==> config.mk <==
export PLATFORM = ihp-sg13g2
export DESIGN_NAME = data_mem_arbiter_flat
export DESIGN_NICKNAME = d
export VERILOG_FILES = /design/src/rtl/data_mem_arbiter_pkg.sv /design/src/rtl/data_mem_arbiter_if.sv /design/src/rtl/data_mem_arbiter_rr_arbiter.sv /design/src/rtl/data_mem_arbiter.sv /design/src/flat_wrapper.sv
export SDC_FILE = /design/constraint.sdc
export NUM_CORES = 1
export LEC_CHECK = 0
export ABC_CLOCK_PERIOD_IN_PS = 4500
export BUFFER_PORTS_ARGS = -buffer_cell sg13g2_buf_1
export CORE_AREA = 20 20 136 116
export CTS_CLUSTER_SIZE = 8
export DETAILED_ROUTE_END_ITERATION = 10
export DIE_AREA = 0 0 156 136
export GPL_ROUTABILITY_DRIVEN = 1
export PLACE_DENSITY = 0.86
export SETUP_SLACK_MARGIN = 0.5
export SYNTH_ARGS = -nofsm -noshare
export SYNTH_HDL_FRONTEND = slang
export SYNTH_HIERARCHICAL = 1
export SYNTH_SLANG_ARGS = --single-unit
==> constraint.sdc <==
create_clock -name clk -period 4.5 [get_ports clk]
set_clock_uncertainty 0.1 [all_clocks]
set_input_delay 0.675 -clock clk [delete_from_list [all_inputs] [get_ports clk]]
set_output_delay 0.675 -clock clk [all_outputs]
set_load 0.1 [all_outputs]
==> src/rtl/data_mem_arbiter_pkg.sv <==
// Shared types and constants for the data_mem arbiter: FSM encoding, requester ids
// and the default memory depth.
package data_mem_arb_pkg;

    typedef enum logic [1:0] {
        IDLE     = 2'd0,
        ACCESS   = 2'd1,
        COMPLETE = 2'd2
    } state_e;

    localparam int REQ_REGS      = 0;
    localparam int REQ_ACC       = 1;
    localparam int REQ_PC        = 2;
    localparam int REQ_CRYPTO    = 3;
    localparam int DEPTH_DEFAULT = 400;

endpackage

==> src/rtl/data_mem_arbiter_if.sv <==
// Bus bundle between the requesters, the arbiter and data_mem.
// Handshake: a requester raises req[i] with we/addr/wdata stable and keeps them so until it
// sees its one-cycle ack[i]; err and rdata are meaningful only in that ack cycle.
interface data_mem_arbiter_if #(
    parameter int N_REQ = 4,
    parameter int AW    = 9,
    parameter int DW    = 16
);
    logic [N_REQ-1:0]    req;
    logic [N_REQ-1:0]    we;
    logic [N_REQ*AW-1:0] addr;
    logic [N_REQ*DW-1:0] wdata;
    logic [N_REQ-1:0]    ack;
    logic                err;
    logic [DW-1:0]       rdata;
    logic                busy;
    logic [AW-1:0]       mem_addr;
    logic [DW-1:0]       mem_wdata;
    logic                mem_we;
    logic [DW-1:0]       mem_rdata;
    logic [1:0]          state;

    modport master (
        output req, we, addr, wdata, mem_rdata,
        input  ack, err, rdata, busy, mem_addr, mem_wdata, mem_we, state
    );

    modport slave (
        input  req, we, addr, wdata, mem_rdata,
        output ack, err, rdata, busy, mem_addr, mem_wdata, mem_we, state
    );

endinterface

==> src/rtl/data_mem_arbiter_rr_arbiter.sv <==
// Combinational round-robin picker: first asserted request at or after ptr, wrapping.
module rr_arbiter #(
    parameter int N  = 4,
    parameter int IW = (N > 1) ? $clog2(N) : 1
) (
    input  logic [N-1:0]  req,
    input  logic [IW-1:0] ptr,
    output logic [N-1:0]  gnt,
    output logic [IW-1:0] gnt_id
);
    int unsigned idx;
    logic        found;

    always_comb begin
        gnt    = '0;
        gnt_id = '0;
        found  = 1'b0;
        idx    = 0;
        for (int i = 0; i < N; i++) begin
            idx = (32'(ptr) + 32'(i)) % 32'(N);
            if (!found && req[idx]) begin
                found       = 1'b1;
                gnt[idx]    = 1'b1;
                gnt_id      = IW'(idx);
            end
        end
    end

endmodule

==> src/rtl/data_mem_arbiter.sv <==
// Round-robin arbiter sharing the single data_mem port among four requesters; one access
// per IDLE -> ACCESS -> COMPLETE transaction, out-of-range addresses complete with err.
module data_mem_arbiter
    import data_mem_arb_pkg::*;
#(
    parameter int N_REQ = 4,
    parameter int AW    = 9,
    parameter int DW    = 16,
    parameter int DEPTH = DEPTH_DEFAULT
) (
    input logic              clk,
    input logic              rst,
    data_mem_arbiter_if.slave bus
);
    localparam int IW = (N_REQ > 1) ? $clog2(N_REQ) : 1;

    localparam logic [1:0] S_IDLE     = IDLE;
    localparam logic [1:0] S_ACCESS   = ACCESS;
    localparam logic [1:0] S_COMPLETE = COMPLETE;

    logic [1:0]       state;
    logic [IW-1:0]    rr_ptr;
    logic [IW-1:0]    gnt_id;
    logic [IW-1:0]    next_ptr;
    logic [IW-1:0]    win_id;
    logic [N_REQ-1:0] eligible;
    logic [N_REQ-1:0] gnt;
    logic             lat_we;
    logic             err_pending;
    logic [AW-1:0]    sel_addr;
    logic [DW-1:0]    sel_wdata;
    logic             sel_we;
    logic             sel_in_range;

    // The requester being acked this cycle still has req high; keep it out of the race.
    assign eligible = bus.req & ~bus.ack;

    rr_arbiter #(.N(N_REQ), .IW(IW)) u_rr (
        .req    (eligible),
        .ptr    (rr_ptr),
        .gnt    (gnt),
        .gnt_id (gnt_id)
    );

    assign sel_addr     = bus.addr[int'(gnt_id)*AW +: AW];
    assign sel_wdata    = bus.wdata[int'(gnt_id)*DW +: DW];
    assign sel_we       = bus.we[gnt_id];
    assign sel_in_range = 32'(sel_addr) < 32'(DEPTH);
    assign next_ptr     = (gnt_id == IW'(N_REQ - 1)) ? '0 : gnt_id + 1'b1;

    assign bus.busy  = (state == S_ACCESS) || (state == S_COMPLETE);
    assign bus.state = state;

    always_ff @(posedge clk or posedge rst) begin
        if (rst) begin
            state         <= S_IDLE;
            rr_ptr        <= '0;
            win_id        <= '0;
            lat_we        <= 1'b0;
            err_pending   <= 1'b0;
            bus.ack       <= '0;
            bus.err       <= 1'b0;
            bus.rdata     <= '0;
            bus.mem_addr  <= '0;
            bus.mem_wdata <= '0;
            bus.mem_we    <= 1'b0;
        end else begin
            bus.ack   <= '0;
            bus.err   <= 1'b0;
            bus.rdata <= '0;
            case (state)
                S_IDLE: begin
                    if (|gnt) begin
                        win_id <= gnt_id;
                        lat_we <= sel_we;
                        rr_ptr <= next_ptr;
                        if (sel_in_range) begin
                            bus.mem_addr  <= sel_addr;
                            bus.mem_wdata <= sel_wdata;
                            bus.mem_we    <= sel_we;
                            err_pending   <= 1'b0;
                            state         <= S_ACCESS;
                        end else begin
                            // Skip ACCESS entirely so data_mem never sees the bad address.
                            err_pending <= 1'b1;
                            state       <= S_COMPLETE;
                        end
                    end
                end
                S_ACCESS: begin
                    bus.mem_we <= 1'b0;
                    state      <= S_COMPLETE;
                end
                S_COMPLETE: begin
                    bus.ack[win_id] <= 1'b1;
                    bus.err         <= err_pending;
                    bus.rdata       <= (!lat_we && !err_pending) ? bus.mem_rdata : '0;
                    state           <= S_IDLE;
                end
                default: state <= S_IDLE;
            endcase
        end
    end

endmodule

==> src/flat_wrapper.sv <==
// flat-port wrapper written by rule: the top's interface ports become plain ports
module data_mem_arbiter_flat import data_mem_arb_pkg::*;
#(
    parameter int N_REQ = 4,
    parameter int AW    = 9,
    parameter int DW    = 16,
    parameter int DEPTH = DEPTH_DEFAULT
)
  (clk, rst, bus_req, bus_we, bus_addr, bus_wdata, bus_mem_rdata, bus_ack, bus_err, bus_rdata, bus_busy, bus_mem_addr, bus_mem_wdata, bus_mem_we, bus_state);
  data_mem_arbiter_if #(.N_REQ(N_REQ), .AW(AW), .DW(DW)) bus_i ();
  input logic clk;
  input logic rst;
  input wire logic [$bits(bus_i.req)-1:0] bus_req;
  input wire logic [$bits(bus_i.we)-1:0] bus_we;
  input wire logic [$bits(bus_i.addr)-1:0] bus_addr;
  input wire logic [$bits(bus_i.wdata)-1:0] bus_wdata;
  input wire logic [$bits(bus_i.mem_rdata)-1:0] bus_mem_rdata;
  output wire logic [$bits(bus_i.ack)-1:0] bus_ack;
  output wire logic [$bits(bus_i.err)-1:0] bus_err;
  output wire logic [$bits(bus_i.rdata)-1:0] bus_rdata;
  output wire logic [$bits(bus_i.busy)-1:0] bus_busy;
  output wire logic [$bits(bus_i.mem_addr)-1:0] bus_mem_addr;
  output wire logic [$bits(bus_i.mem_wdata)-1:0] bus_mem_wdata;
  output wire logic [$bits(bus_i.mem_we)-1:0] bus_mem_we;
  output wire logic [$bits(bus_i.state)-1:0] bus_state;
  assign bus_i.req = bus_req;
  assign bus_i.we = bus_we;
  assign bus_i.addr = bus_addr;
  assign bus_i.wdata = bus_wdata;
  assign bus_i.mem_rdata = bus_mem_rdata;
  assign bus_ack = bus_i.ack;
  assign bus_err = bus_i.err;
  assign bus_rdata = bus_i.rdata;
  assign bus_busy = bus_i.busy;
  assign bus_mem_addr = bus_i.mem_addr;
  assign bus_mem_wdata = bus_i.mem_wdata;
  assign bus_mem_we = bus_i.mem_we;
  assign bus_state = bus_i.state;
  data_mem_arbiter #(.N_REQ(N_REQ), .AW(AW), .DW(DW), .DEPTH(DEPTH)) u_core (.clk(clk), .rst(rst), .bus(bus_i));
endmodule
After elaboration in Yosys (flattened, before gate mapping). Cells that the tools add are included.

Bits in registers: 55. Latch bits: 0. Memory bits (writable): 0. Bits in read-only memories: 0. Input port bits: 126. Output and inout bits: 50. Word-level logic and storage cells: 104. Memories kept: 0.

Add/sub/neg operators: 4. Multipliers: 1. Divide/modulo/power cells: 0. Magnitude comparators: 12. Equal/unequal tests: 5. Shift-type cells: 2. Multiplexer cells: 43. Bitwise gates (word level): 5. Reductions and logical operators: 21.

Operators by type and width (count): indexed part select 64 x 7 -> 16 bit (1); indexed part select 36 x 32 -> 9 bit (1); two-way mux 16 bit (2); two-way mux 4 bit (5); < comparator 2 x 3 -> 1 bit, second input constant (6); two-way mux 1 bit (17); two-way mux 2 bit (7); OR 4 bit (3); binary-select mux 1 bit (select 2 bit) (5); demux 1 bit (select 2 bit) (5); greater-or-equal comparator 2 x 1 -> 1 bit, second input constant (5); logical AND 1 bit (9); < comparator 9 bit, second input constant (1); multiplier 2 x 4 -> 6 bit, second input constant (1); AND reduction 3 bit (2); logical NOT 1 bit (5); adder 2 x 1 -> 2 bit, second input constant (2); adder 2 bit, second input constant (2); AND 4 bit (1); == test 2 bit, second input constant (2); inequality test 2 x 1 -> 1 bit, second input constant (2); NOT 4 bit (1); case mux 2 bit (2 select lines) (1); OR reduction 4 bit (1); other kinds (6) (6).

Logic depth before layout (Yosys ltp). Gate-level depths: netlist (run 1).

Depth after elaboration: 20. Mapped depth: 11.

Cells and area by module. The synthesis (run 1) kept the hierarchy.

Modules (own cells, without submodules): data_mem_arbiter (instances 1, cells each 174, area each 4882.6 um^2); rr_arbiter (instances 1, cells each 31, area each 326.5 um^2).

Worst setup path after synthesis (run 1). No wires, ideal clock.

Kind: input -> register. Start point: in bus_req[1]. End point: reg, netlist name u_core/bus.mem_wdata[10]. Library setup time: 0.124 ns. Arrival: 2.239 ns. Required time: 4.276 ns. Path slack: 2.037 ns. Stages on the path: 10. Path buffers: 3. Cells stage by stage: nor2b_1 -> inv_1 -> a221oi_1 -> buf_16 -> mux4_1 -> nor3_2 -> o21ai_1 -> buf_4 -> buf_16 -> mux2_1.

Cells in the longest elaborated chain, start to end: 17. Elaborated cells between the ends (all ways): 35. Those cells by class: mul (1); order compare (1); shift (2); mux (19); bitwise (4); reduce/logical (8).

RTL lines: from (decl) (RTL line flat_wrapper.sv:13) `input wire logic [$bits(bus_i.req)-1:0] bus_req;`; AND 4 bit (*) (RTL line data_mem_arbiter.sv:36) `assign eligible = bus.req & ~bus.ack;`; binary-select mux 1 bit (select 2 bit) (RTL line data_mem_arbiter_rr_arbiter.sv:21) `if (!found && req[idx]) begin`; two-way mux 1 bit (implied by the code) (RTL line data_mem_arbiter_rr_arbiter.sv:21); two-way mux 1 bit (RTL line data_mem_arbiter_rr_arbiter.sv:21); logical NOT 1 bit (RTL line data_mem_arbiter_rr_arbiter.sv:21); logical AND 1 bit (RTL line data_mem_arbiter_rr_arbiter.sv:21); two-way mux 1 bit (RTL line data_mem_arbiter_rr_arbiter.sv:21); logical NOT 1 bit (RTL line data_mem_arbiter_rr_arbiter.sv:21); [... 2 more ...]; logical NOT 1 bit (RTL line data_mem_arbiter_rr_arbiter.sv:21); logical AND 1 bit (RTL line data_mem_arbiter_rr_arbiter.sv:21); two-way mux 2 bit (*) (RTL line data_mem_arbiter_rr_arbiter.sv:21); net u_core.gnt_id[0] (RTL line data_mem_arbiter.sv:23) `logic [IW-1:0] gnt_id;`; multiplier 2 x 4 -> 6 bit (RTL line data_mem_arbiter.sv:45) `assign sel_addr = bus.addr[int'(gnt_id)*AW +: AW];`; indexed part select 36 x 32 -> 9 bit (RTL line data_mem_arbiter.sv:45); < comparator 9 bit (RTL line data_mem_arbiter.sv:48) `assign sel_in_range = 32'(sel_addr) < 32'(DEPTH);`; AND reduction 3 bit (no line).

Mark *: on every way through the listed nets, which the timed path passes. The rest lies on a longest branch. The select of a mux whose other input is x is not followed. A chain may end at the register's enable or synchronous reset.

Worst setup path after layout (run 1).
Start point: in bus_req[3]. End point: reg, netlist name u_core/bus.mem_wdata[8].

Cells in the longest elaborated chain, start to end: 17. Elaborated cells between the ends (all ways): 35. Those cells by class: mul (1); order compare (1); shift (2); mux (19); bitwise (4); reduce/logical (8).

RTL lines: AND 4 bit (*) (RTL line data_mem_arbiter.sv:36); net u_core.eligible[3] (RTL line data_mem_arbiter.sv:26) `logic [N_REQ-1:0] eligible;`; binary-select mux 1 bit (select 2 bit) (RTL line data_mem_arbiter_rr_arbiter.sv:21); two-way mux 1 bit (implied by the code) (RTL line data_mem_arbiter_rr_arbiter.sv:21); two-way mux 1 bit (RTL line data_mem_arbiter_rr_arbiter.sv:21); logical NOT 1 bit (RTL line data_mem_arbiter_rr_arbiter.sv:21); logical AND 1 bit (RTL line data_mem_arbiter_rr_arbiter.sv:21); two-way mux 1 bit (RTL line data_mem_arbiter_rr_arbiter.sv:21); [... 3 more ...]; logical NOT 1 bit (RTL line data_mem_arbiter_rr_arbiter.sv:21); logical AND 1 bit (RTL line data_mem_arbiter_rr_arbiter.sv:21); two-way mux 2 bit (*) (RTL line data_mem_arbiter_rr_arbiter.sv:21); net u_core.gnt_id[0] (RTL line data_mem_arbiter.sv:23); multiplier 2 x 4 -> 6 bit (RTL line data_mem_arbiter.sv:45); indexed part select 36 x 32 -> 9 bit (RTL line data_mem_arbiter.sv:45); < comparator 9 bit (RTL line data_mem_arbiter.sv:48); AND reduction 3 bit (no line).

Marked as above.

==> results.ini, run 1 <==
[floorplan]
core.rowCount=24
die-area_um2=21200
io_pins=176
die_h_um=136
floorplan.initialDensity_pct=49.6
die_width_um=156
tap_cells=0
core_area_um2=10500

[logic_synthesis]
synth_area_leaders=dfrbpq_1 52%, mux4_1 19%, mux2_1 11%, buf_16 3.5%, and2_1 3.1%
ys_types=24
netlist_instances=205
synthesis.nets=331
ys_seq_elements=55
synthTopCellsByCount=55 x dfrbpq_1, 31 x mux2_1, 26 x mux4_1, 18 x and2_1, 11 x inv_1
avgSynthCellArea_um2=25.4
yosysWarnings=5
ys.flop_type=dfrbpq_1
synth_area_um2=5210
yosysMostFrequentCell=dfrbpq_1
synth_top_cell_by_area=dfrbpq_1
ys_seq_area_share_pct=51.7
netlist.area_leader.share_pct=51.7

[cts]
cts_root_buf=buf_4
cts_sinks=55
clkTransAtPathRegs_ns=0.05
cts_made_buffers=9
cts_tree=built
htreeDepth=3
cts_buffer_depth=2
clock_latency_ns=0.23
cts_hold_buf=0
ctsResizeCount=0
post-cts-setup-buffers=0

[setup_path]
slowest_stage=a221oi_1
r2r_setup_slack_ns=1.41
crit_path_frequent_cell=buf_1
crit_family=compound AO/OA/AOI/OAI gates
crit_arrival_ns=3.43
cpPeakStageDelay_ns=0.73
worst_ep_required_time_ns=4.51
cp-end-kind=flop
worstSetupStartpointType=input pin
crit_chain=buf_1 -> nor2b_1 -> o21ai_1 -> a221oi_1 -> buf_1 -> mux4_1 -> nor3_2 -> o21ai_1 -> buf_1 -> buf_2 -> mux2_1
cp_max_fo=8
r2r_end=u_core/bus.mem_wdata[8]$_DFFE_PP0P_
crit_type=in2reg
ff2ff_path_depth=10
path_buf_inv=4
r2r-start=u_core/rr_ptr[1]$_DFFE_PP0P_

[final_layout]
fin_nets=534
fin_util_pct=62.7
drive_above_1_share_pct=3.69
n_antenna_cell=0
synthToLayoutAreaGrowth_pct=26.3

[timing]
tightest_slew_ns=0.920
min_period_ns=3.42
rsz0062_at_grt=false
drv_fanout=0
finalHoldViolCount=0
period_share_pct=75.9
finalMaxSlewViolations=0
setup-tns-final_ns=0
relSlewSlack_pct=63.3
finalSetupViolations=0
max_freq_mhz=293

[routing]
route.vias.total=2280
dr.pass1.iters=4
drt-metal2-wl_um=6140
routed_via_density=5.60
ant_nets=0
routed.top_layer=Metal5
drtIter0Drc=92
wl_metal4_um=126
route.metal3.wl_um=6310
wire_per_inst_um=30.9
drc=0
drt-total-wl_um=12600

[status]
status=finished, final reports clean

[global_route]
track_usage_pct=8.01
antenna_found_initial=0
grt_pass1_wl_um=18500
first_global_vias=2517
grt-ovfl-total=0
grt_start_max_net_pins=9

[placed_design]
globalplace.congestion=0.656
port_buffers=175
dp_hpwl_um=11000

[worst_hold_path]
hp-start=u_core/win_id[1]$_DFFE_PP0P_
whs_endpoint=u_core/bus.ack[0]$_DFF_PP0_
hold_depth=1
worstHoldPathType=reg2reg

[power]
leakage_uw=0.283
irDropWorstVdd_mv=2.90
powerDensity_nw_per_um2=387

[flow_run]
cap_viol_max_count=0

-- flip-flops by register name (all words and copies together), names as in the netlist --
signal                count
u_core/bus.ack            4
u_core/bus.err            1
u_core/bus.mem_addr       9
u_core/bus.mem_wdata     16
u_core/bus.mem_we         1
u_core/bus.rdata         16
u_core/bus.state          2
u_core/err_pending        1
u_core/lat_we             1
u_core/rr_ptr             2
u_core/win_id             2
-- cells in the final DEF (no fill, tap or decap) --
cell type	instances
buf_2	1
nor2_1	6
dfrbpq_1	55
nor2b_2	2
nor4_1	1
buf_4	9
a21oi_1	8
a22oi_1	2
mux4_1	26
o21ai_1	9
mux2_1	31
and2_1	18
xnor2_1	1
buf_1	202
a221oi_1	1
nand2b_1	3
inv_2	1
inv_1	12
nor3_1	5
nor2b_1	4
nor3_2	2
nand2_1	7
a21o_1	1
-- layout make-up --
| cell class | instances | area, um2 |
|---|---|---|
| Clock buffer | 9 | 131 |
| Clock inverter | 1 | 5.44 |
| Fill cell | 526 | 3920 |
| Inverter | 12 | 67.1 |
| Multi-Input combinational cell | 127 | 2210 |
| Sequential cell | 55 | 2690 |
| Timing Repair Buffer | 203 | 1480 |
-- how the worst max path moves through the flow --
stage | start | endpoint | slack [ns] | cells after the start
2_1_floorplan | bus_req[1] | u_core/bus.mem_wdata[10]$_DFFE_PP0P_ | 2.04 | 10
3_3_place_gp | bus_req[1] | u_core/bus.mem_wdata[5]$_DFFE_PP0P_ | 1.05 | 11
3_5_place_dp | bus_req[1] | u_core/bus.mem_wdata[13]$_DFFE_PP0P_ | 0.85 | 11
4_1_cts | bus_req[3] | u_core/bus.mem_wdata[12]$_DFFE_PP0P_ | 1.09 | 11
5_1_grt | bus_req[3] | u_core/bus.mem_wdata[8]$_DFFE_PP0P_ | 0.89 | 11
6_report | bus_req[3] | u_core/bus.mem_wdata[8]$_DFFE_PP0P_ | 1.08 | 11
-- power by group --
part	internal, uW	total (uW)	switching (uW)
clock network	74.5	173	98.0
registers	923	983	59.7
logic	517	1390	876
-- cells by family after synthesis --
kind of cell / Yosys count / share of synthesized area [%]
xor+xnor: 1 / 0.279
mux: 57 / 29.8
flops: 55 / 51.7
buf+inv: 23 / 5.92
simple gates: 48 / 8.36
compound gates: 21 / 3.90
-- per-stage QoR --
| step | area, um2 | hold slack [ns] | instances | setup slack [ns] | total power (uW) |
|---|---|---|---|---|---|
| global route | 6580 | 0.186 | 407 | 0.895 | 2650 |
| finish | 6580 | 0.170 | 407 | 1.08 | 2550 |
| floorplan | 5210 | 0.149 | 205 | 2.04 | 2230 |
| CTS | 6580 | 0.171 | 407 | 1.09 | 2560 |
| detailed placement | 6440 | 0.158 | 397 | 0.847 | 2390 |
| global placement | 6440 | 0.154 | 397 | 1.05 | 2360 |
-- metal layers --
| metal | vias up | track usage (%) |
|---|---|---|
| Metal1 | 1226 | - |
| Metal2 | 1020 | 18.5 |
| Metal3 | 32 | 14.0 |
| Metal4 | 2 | 0 |
| Metal5 | - | 0 |
Note: power is estimated with default switching activity, not from simulation.
==> inputs of run 2 (changes only) <==
--- a/config.mk
+++ b/config.mk
@@ -5,14 +5,14 @@
 export SDC_FILE = /design/constraint.sdc
 export NUM_CORES = 1
 export LEC_CHECK = 0
-export ABC_CLOCK_PERIOD_IN_PS = 4500
+export ABC_CLOCK_PERIOD_IN_PS = 3600
 export BUFFER_PORTS_ARGS = -buffer_cell sg13g2_buf_1
-export CORE_AREA = 20 20 136 116
+export CORE_AREA = 20 20 140 120
 export CTS_CLUSTER_SIZE = 8
 export DETAILED_ROUTE_END_ITERATION = 10
-export DIE_AREA = 0 0 156 136
+export DIE_AREA = 0 0 160 140
 export GPL_ROUTABILITY_DRIVEN = 1
-export PLACE_DENSITY = 0.86
+export PLACE_DENSITY = 0.8
 export SETUP_SLACK_MARGIN = 0.5
 export SYNTH_ARGS = -nofsm -noshare
 export SYNTH_HDL_FRONTEND = slang
==> constraint.sdc (replaced) <==
create_clock -name clk -period 3.6 [get_ports clk]
set_clock_uncertainty 0.1 [all_clocks]
set_input_delay 0.54 -clock clk [delete_from_list [all_inputs] [get_ports clk]]
set_output_delay 0.54 -clock clk [all_outputs]
set_load 0.1 [all_outputs]
==> run 2 against run 1 <==
  * Total power increased by 24%
  * Non-clock buffer count decreased by 3
  * Combinational power increased by 24%
  * Utilization decreased by 4.6 points
  * Routed wire length decreased by 1.9%
  * Design area decreased by 0.36%
  * Critical path type unchanged
  * Critical endpoint is now u_core/bus.mem_wdata[15]$_DFFE_PP0P_
==> results.ini, run 2 (synthesis gave the netlist of run 1 again) <==
[global_route]
antenna_found_initial=0
track_usage_pct=7.31
grt_start_max_net_pins=9
first_global_vias=2377
grt_pass1_wl_um=17600
grt-ovfl-total=0

[setup_path]
crit_path_frequent_cell=buf_1
crit_type=in2reg
r2r_setup_slack_ns=1.04
worstSetupStartpointType=input pin
crit_family=buffers and inverters
path_buf_inv=4
crit_chain=buf_1 -> nor2b_1 -> inv_1 -> a221oi_1 -> buf_1 -> mux4_1 -> nand2_1 -> o21ai_1 -> buf_1 -> mux2_1
cp-end-kind=flop
ff2ff_path_depth=10
r2r_end=u_core/bus.mem_wdata[15]$_DFFE_PP0P_
slowest_stage=o21ai_1
crit_arrival_ns=2.79
worst_ep_required_time_ns=3.62
cp_max_fo=8
cpPeakStageDelay_ns=0.39
r2r-start=u_core/rr_ptr[0]$_DFFE_PP0P_

[timing]
tightest_slew_ns=0.473
max_freq_mhz=362
min_period_ns=2.76
rsz0062_at_grt=false
relSlewSlack_pct=81.2
drv_fanout=0
setup-tns-final_ns=0
finalHoldViolCount=0
period_share_pct=76.8
finalMaxSlewViolations=0
finalSetupViolations=0

[power]
powerDensity_nw_per_um2=481
leakage_uw=0.335
irDropWorstVdd_mv=3.93

[floorplan]
core.rowCount=25
io_pins=176
die_width_um=160
die_h_um=140
floorplan.initialDensity_pct=46.1
core_area_um2=11300
die-area_um2=22400
tap_cells=0

[worst_hold_path]
hold_depth=1
whs_endpoint=u_core/bus.ack[0]$_DFF_PP0_
hp-start=u_core/win_id[0]$_DFFE_PP0P_
worstHoldPathType=reg2reg

[cts]
cts_hold_buf=0
post-cts-setup-buffers=0
ctsResizeCount=0
clock_latency_ns=0.23
cts_tree=built
cts_made_buffers=9
cts_root_buf=buf_4
htreeDepth=3
cts_sinks=55
clkTransAtPathRegs_ns=0.05
cts_buffer_depth=2

[final_layout]
final_cell_mix=200 x buf_1, 55 x dfrbpq_1, 31 x mux2_1
drive_above_1_share_pct=3.47
synthToLayoutAreaGrowth_pct=25.8
fin_util_pct=58.0
fin_nets=531
num-fill-cells=581
reg.largest.list=u_core/bus.mem_wdata (16), u_core/bus.rdata (16), u_core/bus.mem_addr (9)
final_common_cell=buf_1
stdcell_count=404
n_antenna_cell=0

[placed_design]
port_buffers=175
dp.cells=394
globalplace.congestion=0.653
dp_hpwl_um=11000

[routing]
drc=0
wire_per_inst_um=30.5
dr.pass1.iters=4
ant_nets=0
route.vias.total=2210
drtIter0Drc=108
routed_via_density=5.47
drt-total-wl_um=12300

[status]
status=finished, final reports clean

[flow_run]
cap_viol_max_count=0

==> run 2: cell count changes in the layout (fill, tap and decap cells not counted), sizes merged <==
cell | previous run | this run
buf | 212 | 209
==> run 2: where the power goes <==
group          total, uW  internal, uW  switching [uW]
sequential          1230          1150            73.3
combinational       1720           634            1080
clock                213          92.9             119
total               3160          1880            1270
==> run 2: cell type report <==
| cell class | count | area (um2) | area share [%] |
|---|---|---|---|
| Inverter | 12 | 67.1 | 1.02 |
| Clock buffer | 9 | 131 | 1.99 |
| Sequential cell | 55 | 2690 | 41.1 |
| Multi-Input combinational cell | 127 | 2210 | 33.7 |
| Clock inverter | 1 | 5.44 | 0.0830 |
| Timing Repair Buffer | 200 | 1450 | 22.1 |
==> run 2: metal layers <==
layer   GRT usage, %  up-vias  routed length [um]
Metal1             -     1219                   -
Metal2          16.4      959                5830
Metal3          13.1       32                6430
Metal4             0        0                  80
Metal5             0        -                   0
==> run 2: worst max-delay path by stage <==
stage                                                 endpoint       start  cells after the start
after detailed placement  u_core/bus.mem_wdata[14]$_DFFE_PP0P_  bus_req[3]                     11
after floorplan           u_core/bus.mem_wdata[10]$_DFFE_PP0P_  bus_req[1]                     10
after CTS                 u_core/bus.mem_wdata[15]$_DFFE_PP0P_  bus_req[3]                     11
after global routing        u_core/bus.mem_addr[0]$_DFFE_PP0P_  bus_req[1]                     10
final                     u_core/bus.mem_wdata[15]$_DFFE_PP0P_  bus_req[1]                     10
after global placement      u_core/bus.mem_addr[3]$_DFFE_PP0P_  bus_req[1]                     10
==> run 2: metrics by stage <==
stage               worst slack, ns  hold WS (ns)  instance area, um2  total power (uW)
detailed placement            0.610         0.168                6420              2970
global placement              0.685         0.154                6420              2940
floorplan                      1.27         0.149                5210              2790
global route                  0.671         0.197                6560              3280
finish                        0.836         0.180                6560              3160
CTS                           0.865         0.182                6560              3170
